File: config.mk
export PLATFORM = ihp-sg13g2
export DESIGN_NAME = inst_queue
export DESIGN_NICKNAME = d
export VERILOG_FILES = /design/src/rtl/inst_queue_pkg.sv /design/src/rtl/inst_queue.sv
export SDC_FILE = /design/constraint.sdc
export NUM_CORES = 1
export LEC_CHECK = 0
export BUFFER_PORTS_ARGS = -buffer_cell sg13g2_buf_2
export CAP_MARGIN = 20
export CORE_AREA = 18 18 294 215
export DETAILED_ROUTE_END_ITERATION = 10
export DIE_AREA = 0 0 312 233
export PLACE_DENSITY = 0.81
export SYNTH_ARGS = -nofsm -noshare
export SYNTH_HDL_FRONTEND = slang
export SYNTH_SLANG_ARGS = --single-unit
File: constraint.sdc
create_clock -name i_clk -period 2.3 [get_ports i_clk]
set_clock_uncertainty 0.15 [all_clocks]
set_input_delay 0.23 -clock i_clk [delete_from_list [all_inputs] [get_ports i_clk]]
set_output_delay 0.23 -clock i_clk [all_outputs]
set_load 0.01 [all_outputs]
File: src/rtl/inst_queue_pkg.sv
// inst_queue_pkg: shared instruction word types for the fetch/decode path
package inst_queue_pkg;
  typedef logic [31:0] word;
  localparam word NOP_WORD = 32'h0000_0000;
  typedef struct packed {
    logic validA;
    word  instA;
    logic validB;
    word  instB;
  } inst_pair_t;
endpackage

File: src/rtl/inst_queue.sv
// inst_queue: dual-issue circular fetch queue with optional NOP squeeze
module inst_queue
  import inst_queue_pkg::*;
#(
  parameter int DEPTH    = 8,
  parameter bit DROP_NOP = 1'b1
) (
  input  logic                     i_clk,
  input  logic                     i_rst,
  input  logic                     i_flush,
  input  logic                     i_validA,
  input  logic                     i_validB,
  input  word                      i_instA,
  input  word                      i_instB,
  output logic                     o_ready,
  input  logic [1:0]               i_deq,
  output word                      o_instA,
  output word                      o_instB,
  output logic                     o_validA,
  output logic                     o_validB,
  output logic [$clog2(DEPTH):0]   o_count,
  output logic                     o_drop
);
  localparam int PW = $clog2(DEPTH);
  localparam int CW = PW + 1;
  word             mem [DEPTH];
  logic [PW-1:0]   head, tail;
  logic [CW-1:0]   count;
  logic            drop, keep_a, keep_b, push;
  logic [1:0]      n_enq, req, n_deq;
  word             w0, w1;
  always_comb begin
    keep_a = i_validA && !(DROP_NOP && i_instA == NOP_WORD);
    keep_b = i_validB && !(DROP_NOP && i_instB == NOP_WORD);
    n_enq  = {1'b0, keep_a} + {1'b0, keep_b};
    w0     = keep_a ? i_instA : i_instB;
    w1     = i_instB;
    req    = i_deq == 2'd3 ? 2'd2 : i_deq;
    n_deq  = CW'(req) > count ? count[1:0] : req;
    push   = o_ready && (i_validA || i_validB);
  end
  assign o_ready  = count <= CW'(DEPTH - 2);
  assign o_validA = count >= CW'(1);
  assign o_validB = count >= CW'(2);
  assign o_instA  = o_validA ? mem[head] : NOP_WORD;
  assign o_instB  = o_validB ? mem[head + PW'(1)] : NOP_WORD;
  assign o_count  = count;
  assign o_drop   = drop;
  // storage is not reset; occupancy alone decides what is visible
  always_ff @(posedge i_clk) begin
    if (push && !i_flush) begin
      if (n_enq != 2'd0) mem[tail] <= w0;
      if (n_enq == 2'd2) mem[tail + PW'(1)] <= w1;
    end
  end
  always_ff @(posedge i_clk or posedge i_rst) begin
    if (i_rst) begin
      head  <= '0;
      tail  <= '0;
      count <= '0;
      drop  <= 1'b0;
    end else if (i_flush) begin
      head  <= '0;
      tail  <= '0;
      count <= '0;
      drop  <= 1'b0;
    end else begin
      drop  <= !o_ready && (i_validA || i_validB);
      head  <= head + PW'(n_deq);
      tail  <= push ? tail + PW'(n_enq) : tail;
      count <= count + (push ? CW'(n_enq) : CW'(0)) - CW'(n_deq);
    end
  end
endmodule

### Word-level counts from Yosys, hierarchy flattened

Memory sizes are Yosys's and may differ from the RTL's.
Cells that the tools add are included.

| storage, ports and cells | value |
|---|---|
| flip-flop bits (word level) | 11 |
| bits in writable memories | 256 |
| input bits | 71 |
| output and inout port bits | 72 |
| logic and storage cells | 49 |
| memories | 1 |

Memories:

| name | depth | width | read ports | clocked after memory_dff | write ports | line | RTL |
|---|---|---|---|---|---|---|---|
| mem | 8 | 32 | 2 | 0 | 2 | inst_queue.sv:26 | `word mem [DEPTH];` |

| cells by class | value |
|---|---|
| add/sub/neg operators | 7 |
| $lt $le $gt $ge | 4 |
| eq/ne operators | 2 |
| multiplexer cells | 17 |
| reductions and logical operators | 14 |

Operators by type and width:

| operator | count |
|---|---|
| $mux 32 | 3 |
| $logic_not 32->1 | 2 |
| $mux 3 | 3 |
| $mux 1 | 7 |
| $add 3x1->3 const B | 2 |
| $add 3x2->3 | 2 |
| $mux 2 | 3 |
| $logic_and 1x1->1 | 5 |
| $add 4x2->4 | 1 |
| $eq 2x2->1 const B | 2 |
| $ge 4x1->1 const B | 1 |
| $ge 4x2->1 const B | 1 |
| $gt 2x4->1 | 1 |
| $le 4x3->1 const B | 1 |
| $logic_not 1->1 | 4 |
| $mux 4 | 1 |
| $reduce_bool 2->1 | 2 |
| $sub 4x2->4 | 1 |
| $add 1x1->2 | 1 |
| $logic_or 1x1->1 | 1 |

### Longest topological paths before layout

Gate-level depths: netlist of run 1.

| logic depth | value |
|---|---|
| depth in word-level cells | 8 |
| mapped depth | 13 |
| depth with buffers taken out | 8 |

### Worst setup path before layout of run 1

OpenSTA, ideal clock, no wires.

| timing path | value |
|---|---|
| kind | in2reg |
| start point | input i_instA[1] |
| end point | register count[2] (netlist: o_count[2]) |
| library setup time | 122 ps |
| data arrival time | 1413 ps |
| required time | 2028 ps |
| path slack | 615 ps |
| stages | 10 |
| buffers on the path | 2 |
| cells stage by stage | buf_16 > nor4_2 > and4_2 > a21o_2 > buf_8 > xnor2_1 > a21oi_1 > a21o_2 > a21oi_1 > mux2_1 |

| between the ends | value |
|---|---|
| word-level cells in the longest chain between the ends | 8 |

Ends and longest elaborated chain:

| item | line | RTL |
|---|---|---|
| start: declaration | inst_queue.sv:13 | `input word i_instA,` |
| $logic_not 32->1 | inst_queue.sv:33 | `keep_a = i_validA && !(DROP_NOP && i_instA == NOP_WORD);` |
| $logic_not 1->1 | inst_queue.sv:33 |  |
| $logic_and 1x1->1 | inst_queue.sv:33 |  |
| $add 1x1->2 | inst_queue.sv:35 | `n_enq = {1'b0, keep_a} + {1'b0, keep_b};` |
| $mux 2 | inst_queue.sv:71 | `count <= count + (push ? CW'(n_enq) : CW'(0)) - CW'(n_deq);` |
| $add 4x2->4 | inst_queue.sv:71 |  |
| $sub 4x2->4 | inst_queue.sv:71 |  |
| $mux 4 | inst_queue.sv:62 | `end else if (i_flush) begin` |
| end signal: assignment | inst_queue.sv:71 |  |
| end: declaration | inst_queue.sv:28 | `logic [CW-1:0] count;` |

No other way between the ends.
A chain may end at the register's enable or synchronous reset.

### Worst setup path in the final report of run 1

| timing path | value |
|---|---|
| start point | register head[0] |
| end point | output o_instB[5] |

| between the ends | value |
|---|---|
| word-level cells in the longest chain between the ends | 3 |

Ends and longest elaborated chain:

| item | line | RTL |
|---|---|---|
| start: declaration | inst_queue.sv:27 | `logic [PW-1:0] head, tail;` |
| start signal: assignment | inst_queue.sv:69 | `head <= head + PW'(n_deq);` |
| $add 3x1->3 | inst_queue.sv:46 | `assign o_instB = o_validB ? mem[head + PW'(1)] : NOP_WORD;` |
| $mem_v2 8x32 | n/a |  |
| $mux 32 | inst_queue.sv:46 |  |
| end: declaration | inst_queue.sv:18 | `output word o_instB,` |

No other way between the ends.

==> out/results.ini, run 1 <==
[worst_setup_path]
reg2regPathDepth=8
critPathLaunch=head[0]
cp-start-kind=flip-flop
crit_top_cell=buf_1
reg2reg_from=o_count[2]
cp_top_family=buffers and inverters
critPathArrivalTime_ns=1.79
crit_fanout=8
critPathRequiredTime_ns=1.92
r2r-end=mem[7][2]
r2r_slack_ns=0.17
cp.depth=5
crit_slowest_cell=buf_1
crit_type=reg -> out
path_cells=buf_1 -> buf_1 -> mux4_1 -> nor2_1 -> buf_2
endpoint=o_instB[5]
slowest_delay_ns=0.35
path_buf_inv=3
end_kind=output port

[cells_and_area]
drive_above_1_share_pct=12.7
antenna_cells=0
layout_commonest_cell=nand2_1
stdcell_area_mm2=0.0356
mostFrequentLayoutCells=462 x nand2_1, 267 x dfrbpq_1, 264 x a22oi_1, 256 x tiehi, 229 x buf_1
fin_nets=2519
synthToLayoutAreaGrowth_pct=12.1
fillers=2574
ff_latch_area_mm2=0.0131
multi_input_area_mm2=0.0141
final_cells=2453

[clock_network]
cts_max_path_buffers=3
h-tree-depth=3
cts_tree=done
cts_setup_buffers=0
clock-sinks=267
root_buffer=buf_8
clk_pin_slew_ns=0.03
numCtsBuffers=43
insertion_delay_ns=0.32

[synthesis]
ys_seq_elements=267
ys_types=40
avgSynthCellArea_um2=16.3
yosysWarnings=1
synthCells=1946
netlist_area_mm2=0.0317
ys_seq_area_share_pct=41.2
ys_dominant_reg_cell=dfrbpq_1

[worst_hold_path]
hold_class=in -> async

[die]
die_height_um=233
num_rows=51
start_util_pct=59.7
die_area_mm2=0.0727
io_pins=143
die_w_um=312
tap_cells=0
core-area_mm2=0.0531

[global_route]
gr-usage-all-layers_pct=13.9
first_global_vias=15700
grt_pass1_wl_mm=118
antenna_found_initial=0
grt_max_degree=9
grt_overflow=0

[detailed_routing]
drc=0
routed_wl_mm=79.9
viasPerCell=6.67
wl_per_cell_um=32.6
ant_nets=0
drtIter0Drc=1313
first_pass_iters=5
via_count=16400

[sta]
max_freq_ghz=0.461
timing.hold.ws_ns=0.0286
min_period_ns=2.17
min_period_over_period_pct=94.3
slew_violations=0
drv_fanout=0
tightest_slew_ns=0.765
setup_viol_count_final=0
rsz0062_at_grt=false
fin_ws_ns=0.132
setup_tns_ns=0
max_slew_margin_pct=69.5
hold_viol=0

[placement]
portBuffers=142
post_dp_cell_area_mm2=0.0335
dpl.hpwl_mm=61.8
gp_congestion=0.510
pre_cts_slack_ns=0.0251
dp_cells=2403

[run_status]
outcome=finished, final reports clean

[flow_run]
maxCapViolCount=0

[power]
p_per_area_mw_per_mm2=590
leakagePower_nw=1320
ir_drop_mv=14.1

-- flip-flops by register name (all words and copies together) (netlist names) --
register / cells
o_drop: 1
mem: 256
tail: 3
o_count: 4
head: 3
-- worst register-to-register path, stage delays in order, from the launching register on --
cell	delay [ns]
dfrbpq_1	0.23
nand3_1	0.10
nand3_1	0.18
nor2_2	0.12
buf_1	0.16
nand4_1	0.66
buf_2	0.29
nand2_1	0.07
nand2_1	0.07
-- cell usage after synthesis (4+ instances only) --
cell / n / area (um^2)
a21oi_1: 131 / 1190
a22oi_1: 264 / 2860
and2_1: 8 / 72.6
buf_1: 74 / 537
buf_16: 19 / 862
buf_2: 21 / 191
buf_4: 62 / 900
buf_8: 67 / 1580
dfrbpq_1: 267 / 13100
inv_1: 74 / 403
mux2_1: 4 / 72.6
mux4_1: 67 / 2550
nand2_1: 462 / 3350
nand2_2: 6 / 65.3
nand2b_1: 18 / 163
nand3_1: 7 / 63.5
nor2_1: 134 / 973
nor2b_1: 63 / 572
nor3_2: 4 / 65.3
nor4_2: 17 / 370
o21ai_1: 129 / 1170
xnor2_1: 9 / 131
-- area by class of cell --
type	count	area share [%]
inverters	76	1.18
clock buffers	50	5.82
multi-input cells	1359	39.8
repair buffers	445	11.2
tie cells	256	5.22
flip-flops and latches	267	36.8
-- layer usage --
metal,global-route usage (%),wire length [um]
Metal5,0.131,485
Metal4,0.318,5620
Metal3,23.1,36400
Metal2,33.3,37300
-- per-stage QoR --
stage,power [mW],utilization (%)
floorplan,14.2,-
global placement,16.1,63.1
detailed placement,16.5,63.1
CTS,20.9,67.0
global route,21.9,67.0
finish,21.0,67.0
-- power by group --
part / switching, mW / internal, mW / total [mW]
clock: 1.51 / 2.87 / 4.37
combinational: 4.02 / 3.23 / 7.25
sequential: 0.677 / 8.69 / 9.37
total: 6.20 / 14.8 / 21.0
-- worst min-delay path by stage --
stage	start	endpoint	slack, ns	cells after the start
final	i_rst	o_count[2]	0.03	2
after global routing	i_rst	o_count[2]	0.004	2
after CTS	i_rst	o_count[2]	0.01	2
after detailed placement	mem[1][18]	mem[1][18]	0.12	2
after global placement	mem[5][1]	mem[5][1]	0.12	2
after floorplan	mem[1][0]	mem[1][0]	0.11	2
-- cells by family (layout without fill, tap and decap cells) --
logic type / after synthesis / after routing / share of synthesized area, %
AOI/OAI and AO/OA: 535 / 535 / 17.0
xor gates and xnor gates: 12 / 12 / 0.549
buffers and inverters: 319 / 571 / 14.2
DFF: 267 / 267 / 41.2
muxes: 71 / 71 / 8.28
other: 1 / 256 / 0.0229
and+or+nand+nor: 741 / 741 / 18.8
-- repair_timing --
action	in CTS	in global routing
hold buffers	0	0
endpoints found under the setup margin	0	13
resized for setup	0	4
No activity file was read; power rests on OpenSTA's default activity.
==> run 2: changes to the inputs <==
- CTS_BUF_LIST: unset -> sg13g2_buf_16
==> run 2 against run 1 <==
Compared with the run above: clock power grew 7.8%; register-to-register slack gained 0.05 ns; combinational power is essentially flat; maximum frequency grew 0.54%; critical path type unchanged; critical endpoint is now o_instB[23]; highest routed layer unchanged.
==> out/results.ini, run 2 (synthesis results as in run 1) <==
[run_status]
outcome=finished, final reports clean  ; unchanged

[clock_network]
cts_tree=done  ; unchanged
insertion_delay_ns=0.27  ; was 0.32 ns
h-tree-depth=3  ; unchanged
root_buffer=buf_16  ; was buf_8
clk_pin_slew_ns=0.02  ; was 0.03 ns
cts_max_path_buffers=3  ; unchanged
clock-sinks=267  ; unchanged
hold_buffers=0  ; unchanged
cts_setup_buffers=0  ; unchanged
numCtsBuffers=43  ; unchanged

[cells_and_area]
final_cells=2453  ; unchanged
top_register=mem  ; unchanged
antenna_cells=0  ; unchanged
mostFrequentLayoutCells=462 x nand2_1, 267 x dfrbpq_1, 264 x a22oi_1, 256 x tiehi, 230 x buf_1  ; was 462 x nand2_1, 267 x dfrbpq_1, 264 x a22oi_1, 256 x tiehi, 229 x buf_1
fin_nets=2519  ; unchanged
layout_commonest_cell=nand2_1  ; unchanged
fillers=2546  ; was 2,574
ff_latch_area_mm2=0.0131  ; unchanged
largest_register_ffs=256  ; unchanged
synthToLayoutAreaGrowth_pct=12.7  ; was 12.1%
drive_above_1_share_pct=12.7  ; about the same
multi_input_area_mm2=0.0141  ; unchanged
final_util_pct=67.3  ; was 67.0%

[die]
core-area_mm2=0.0531  ; unchanged
die_area_mm2=0.0727  ; unchanged
die_w_um=312  ; unchanged
io_pins=143  ; unchanged
die_height_um=233  ; unchanged
start_util_pct=59.7  ; unchanged
num_rows=51  ; unchanged
tap_cells=0  ; unchanged

[detailed_routing]
wl_per_cell_um=32.7  ; was 32.6 um
drtIter0Drc=1344  ; was 1,313
drc=0  ; unchanged
via_count=16200  ; was 16,400
viasPerCell=6.62  ; was 6.67
routed_wl_mm=80.1  ; was 79.9 mm
ant_nets=0  ; unchanged
first_pass_iters=5  ; unchanged

[global_route]
first_global_vias=15700  ; about the same
antenna_found_initial=0  ; unchanged
grt_overflow=0  ; unchanged
grt_pass1_wl_mm=119  ; was 118 mm
gr-usage-all-layers_pct=14.0  ; was 13.9%
grt_max_degree=9  ; unchanged

[power]
leakagePower_nw=1320  ; about the same
p_comb_share_pct=34.0  ; was 34.5%
switching_share_pct=29.3  ; was 29.5%
p_seq_share_pct=43.9  ; was 44.6%
p_per_area_mw_per_mm2=597  ; was 590 mW/mm^2
internal_power_mw=15.1  ; was 14.8 mW
clkPwrFrac_pct=22.1  ; was 20.8%
switchingPower_mw=6.26  ; was 6.20 mW
ir_drop_mv=20.9  ; was 14.1 mV

[sta]
max_freq_ghz=0.464  ; was 0.461 GHz
slew_violations=0  ; unchanged
min_period_ns=2.16  ; was 2.17 ns
min_period_over_period_pct=93.8  ; was 94.3%
fin_ws_ns=0.144  ; was 0.132 ns
rsz0062_at_grt=false  ; unchanged
setup_tns_ns=0  ; unchanged
drv_fanout=0  ; unchanged
max_slew_margin_pct=72.1  ; was 69.5%
tightest_slew_ns=0.700  ; was 0.765 ns
setup_viol_count_final=0  ; unchanged
hold_viol=0  ; unchanged

[placement]
portBuffers=142  ; unchanged
dp_cells=2403  ; unchanged
dpl.hpwl_mm=61.8  ; unchanged
pre_cts_slack_ns=0.0251  ; unchanged
gp_congestion=0.510  ; unchanged

[worst_setup_path]
cp-start-kind=flip-flop  ; unchanged
crit_top_cell=buf_2  ; was buf_1
critPathArrivalTime_ns=1.78  ; was 1.79 ns
slowest_delay_ns=0.36  ; was 0.35 ns
end_kind=output port  ; unchanged
path_cells=buf_2 -> buf_1 -> nor2_1 -> mux4_1 -> nor2b_1 -> buf_2  ; was buf_1 -> buf_1 -> mux4_1 -> nor2_1 -> buf_2
path_buf_inv=3  ; unchanged
crit_type=reg -> out  ; unchanged
cp.depth=6  ; was 5
reg2reg_from=o_count[2]  ; unchanged
r2r-end=mem[7][2]  ; unchanged
cp_top_family=buffers and inverters  ; unchanged
critPathRequiredTime_ns=1.92  ; about the same
crit_slowest_cell=dfrbpq_1  ; was buf_1
reg2regPathDepth=8  ; unchanged
r2r_slack_ns=0.22  ; was 0.17 ns
crit_fanout=8  ; unchanged

[flow_run]
maxCapViolCount=0  ; unchanged

[worst_hold_path]
hold_class=in -> async  ; unchanged

## run 2: cell types whose count changed in the layout (fill, tap and decap cells not counted)
| cell | delta |
|---|---|
| buf_1 | +1 |
| buf_16 | +9 |
| buf_8 | -9 |
| buf_2 | -1 |
## run 2: how the worst max path moves through the flow
stage                 from     endpoint  slack [ns]
4_1_cts            head[0]  o_instB[14]        0.08
3_5_place_dp   i_instA[18]    mem[7][2]        0.03
5_1_grt            head[2]  o_instB[23]        0.05
2_1_floorplan   i_instA[1]   o_count[2]        0.61
3_3_place_gp   i_instA[31]    mem[7][7]        0.06
6_report           head[2]  o_instB[23]        0.14
## run 2: timing repair
item / CTS / global route
endpoints found under the setup margin: 0 / 6
resized for setup: 0 / 3
hold endpoints to repair: 0 / 0
## run 2: power groups by stage
stage	Combinational (mW)	Sequential [mW]	Clock, mW
finish	7.26	9.38	4.71
global route	7.90	9.48	4.85
CTS	7.18	9.35	4.68
detailed placement	7.12	9.40	0
global placement	6.80	9.33	0
floorplan	5.13	9.12	0
## run 2: stage by stage
step | power, mW | area (um^2) | hold WS (ns)
floorplan | 14.2 | 33600 | 0.108
global placement | 16.1 | 33500 | 0.118
detailed placement | 16.5 | 33500 | 0.124
CTS | 21.2 | 35800 | 0.0532
global route | 22.2 | 35800 | 0.0566
finish | 21.4 | 35800 | 0.0791
## run 2: metal layers
metal   vias to the layer above  routed length (um)  track usage [%]
Metal1                     7743                   -                -
Metal2                     7555               37200             33.0
Metal3                      904               36700             23.3
Metal4                       37                5810            0.584
Metal5                        -                 385           0.0702
## run 2: cell type report
| type | count | share of cell area, % |
|---|---|---|
| multi-input cells | 1359 | 39.6 |
| flip-flops and latches | 267 | 36.6 |
| repair buffers | 445 | 11.2 |
| clock buffers | 50 | 6.34 |
| tie cells | 256 | 5.19 |
| inverters | 76 | 1.18 |
==> run 3: changes to the inputs <==
- ABC_AREA: unset -> 1
- CORE_AREA: 18 18 294 215 -> 18 18 291 212
- DIE_AREA: 0 0 312 233 -> 0 0 309 230
- MAX_ROUTING_LAYER: unset -> Metal4
==> run 3 against run 2 <==
Compared with the run above: sequential power up 9.8%; hold slack improved by 0.0049 ns; critical path depth rose by 3; combinational power shrank 1%; count of clock-buffer cells in the layout is the same; non-clock buffer count fell by 10; critical path type unchanged.
==> out/results.ini, run 3 <==
[run_status]
outcome=finished, final reports clean  ; unchanged

[detailed_routing]
first_pass_iters=6  ; was 5
wl_metal4_mm=9.33  ; was 5.81 mm
routed_wl_mm=87.1  ; was 80.1 mm
wl_per_cell_um=35.8  ; was 32.7 um
viasPerCell=7.17  ; was 6.62
drc=0  ; unchanged
wl_metal2_mm=36.9  ; was 37.2 mm
via_count=17500  ; was 16,200
ant_nets=0  ; unchanged
dr_wl_metal3_mm=40.9  ; was 36.7 mm
drtIter0Drc=1953  ; was 1,344

[cells_and_area]
antenna_cells=0  ; unchanged
mostFrequentLayoutCells=409 x a22oi_1, 276 x inv_1, 270 x o21ai_1, 267 x dfrbpq_1, 256 x tiehi  ; was 462 x nand2_1, 267 x dfrbpq_1, 264 x a22oi_1, 256 x tiehi, 230 x buf_1
stdcell_area_mm2=0.0347  ; was 0.0358 mm^2
multi_input_area_mm2=0.0121  ; was 0.0141 mm^2
largest_register_ffs=256  ; unchanged
top_register=mem  ; unchanged
layout_commonest_cell=a22oi_1  ; was nand2_1
ff_latch_area_mm2=0.0131  ; unchanged
drive_above_1_share_pct=14.7  ; was 12.7%
synthToLayoutAreaGrowth_pct=12.3  ; was 12.7%
fin_nets=2503  ; was 2,519
fillers=2518  ; was 2,546

[sta]
min_period_over_period_pct=97.9  ; was 93.8%
hold_viol=0  ; unchanged
drv_fanout=0  ; unchanged
setup_viol_count_final=0  ; unchanged
slew_violations=0  ; unchanged
setup_tns_ns=0  ; unchanged
max_slew_margin_pct=85.4  ; was 72.1%
tightest_slew_ns=0.367  ; was 0.700 ns
max_freq_ghz=0.444  ; was 0.464 GHz
min_period_ns=2.25  ; was 2.16 ns

[synthesis]
synth_common_cells=409 x a22oi_1, 276 x inv_1, 270 x o21ai_1  ; was 462 x nand2_1, 267 x dfrbpq_1, 264 x a22oi_1
ys_dominant_reg_cell=dfrbpq_1  ; unchanged
yosys.area.top_type_share_pct=42.4  ; was 41.2%
yosysMostFrequentCell=a22oi_1  ; was nand2_1
yosys.area.top_type=dfrbpq_1  ; unchanged
synthCells=1945  ; was 1,946
yosysWarnings=1  ; unchanged
ys_seq_area_share_pct=42.4  ; was 41.2%
avgSynthCellArea_um2=15.9  ; was 16.3 um^2
ys_types=32  ; was 40
ys_seq_elements=267  ; unchanged
synth_area_leaders=dfrbpq_1 42%, a22oi_1 14%, o21ai_1 7.9%  ; was dfrbpq_1 41%, nand2_1 11%, a22oi_1 9.0%
netlist_area_mm2=0.0309  ; was 0.0317 mm^2

[clock_network]
insertion_delay_ns=0.26  ; was 0.27 ns
clock-sinks=267  ; unchanged
cts_setup_buffers=0  ; unchanged
h-tree-depth=3  ; unchanged
cts_tree=done  ; unchanged
cts_max_path_buffers=3  ; unchanged
root_buffer=buf_16  ; unchanged
numCtsBuffers=43  ; unchanged
clk_pin_slew_ns=0.02  ; about the same

[worst_setup_path]
crit_type=reg -> out  ; unchanged
crit_fanout=8  ; unchanged
end_kind=output port  ; unchanged
critPathArrivalTime_ns=1.87  ; was 1.78 ns
cp-start-kind=flip-flop  ; unchanged
critPathLaunch=head[0]  ; was head[2]
reg2reg_from=o_count[0]  ; was o_count[2]
critPathRequiredTime_ns=1.92  ; about the same

[global_route]
antenna_found_initial=0  ; unchanged
grt_pass1_wl_mm=128  ; was 119 mm
grt_max_degree=9  ; unchanged
grt_use_metal4_pct=1.55  ; was 0.584%
gr-usage-all-layers_pct=21.6  ; was 14.0%
first_global_vias=16900  ; was 15,700
gr-usage-metal3_pct=26.6  ; was 23.3%
grt_util_metal2_pct=35.3  ; was 33.0%
grt_overflow=0  ; unchanged
busiest_layer=Metal2  ; unchanged

[placement]
portBuffers=142  ; unchanged
gp_congestion=0.690  ; was 0.510
post_dp_cell_area_mm2=0.0324  ; was 0.0335 mm^2
dpl.hpwl_mm=65.6  ; was 61.8 mm

[die]
die_height_um=230  ; was 233 um
tap_cells=0  ; unchanged
num_rows=51  ; unchanged
io_pins=143  ; unchanged
die_w_um=309  ; was 312 um
core-area_mm2=0.0526  ; was 0.0531 mm^2
die_area_mm2=0.0711  ; was 0.0727 mm^2
start_util_pct=58.8  ; was 59.7%

[flow_run]
maxCapViolCount=0  ; unchanged

[power]
leakagePower_nw=1360  ; was 1320 nW
ir_drop_mv=11.9  ; was 20.9 mV
p_per_area_mw_per_mm2=637  ; was 597 mW/mm^2

[worst_hold_path]
hold_class=in -> async  ; unchanged

## run 3: changes by cell type after synthesis, moves of 61 or more
cell	previous run	this run
a22oi_1	264	409
a21oi_1	131	35
o21ai_1	129	270
nand2_1	462	59
a221oi_1	3	92
nor2_1	134	35
inv_1	74	276
mux4_1	67	0
nor2b_1	63	2
## run 3: worst paths after layout
kind                       slack [ns]  cells after the start           to
max in group asynchronous        1.63                      3      tail[2]
setup / recovery                 0.05                      9  o_instB[31]
setup reg to reg                 0.20                     11    mem[6][8]
min in group i_clk               0.09                      3       o_drop
hold reg to reg                  0.16                      2   mem[6][11]
hold / removal                   0.08                      2   o_count[2]
## run 3: power by group
group | internal [mW] | switching (mW)
Combinational | 2.93 | 4.22
Clock | 3.16 | 1.53
Sequential | 9.06 | 1.20
Total | 15.2 | 6.95
## run 3: kinds of logic after synthesis
logic type	count (synthesis)	share of synthesized area [%]
AND/OR/NAND/NOR	301	9.24
other	1	0.0235
XOR/XNOR	3	0.141
flip-flops	267	42.4
AO/OA/AOI/OAI	811	27.9
multiplexers	32	1.88
buffers and inverters	530	18.5
## run 3: area by class of cell
cell class,instances,area share [%]
clock buffers,50,6.54
inverters,282,4.48
multi-input cells,1147,34.9
flip-flops and latches,267,37.7
tie cells,256,5.36
repair buffers,435,11.0
## run 3: per-layer routing
metal	vias up	share of wire (%)
Metal5	-	0
Metal4	0	11
Metal3	1453	47
Metal2	8118	42
Metal1	7907	-
## run 3: worst max-delay path, cell delays in order (launching register included)
cell      delay [ns]
dfrbpq_1        0.23
nand2_2         0.18
inv_4           0.11
nor2_1          0.05
nor2_1          0.13
inv_1           0.26
buf_1           0.27
nand4_1         0.09
and3_1          0.17
buf_2           0.11
## run 3: through the flow
step	util [%]	total power, mW	setup WS, ns	hold slack (ns)	instances
after global placement	61.6	16.8	-0.0959	0.150	2386
after CTS	65.9	21.8	0.00421	0.0506	2437
after detailed placement	61.6	17.1	-0.0980	0.155	2386
after global routing	66.0	22.9	-0.0451	0.0588	2437
final	66.0	22.1	0.0491	0.0840	2437
after floorplan	-	14.1	0.686	0.136	2200
## run 3: timing repair
action | 4_1_cts | 5_1_grt
endpoints found under the setup margin | 7 | 33
gates resized for setup | 3 | 10
hold endpoints to repair | 2 | 0
hold buffers | 1 | 0
pin swaps | 0 | 1
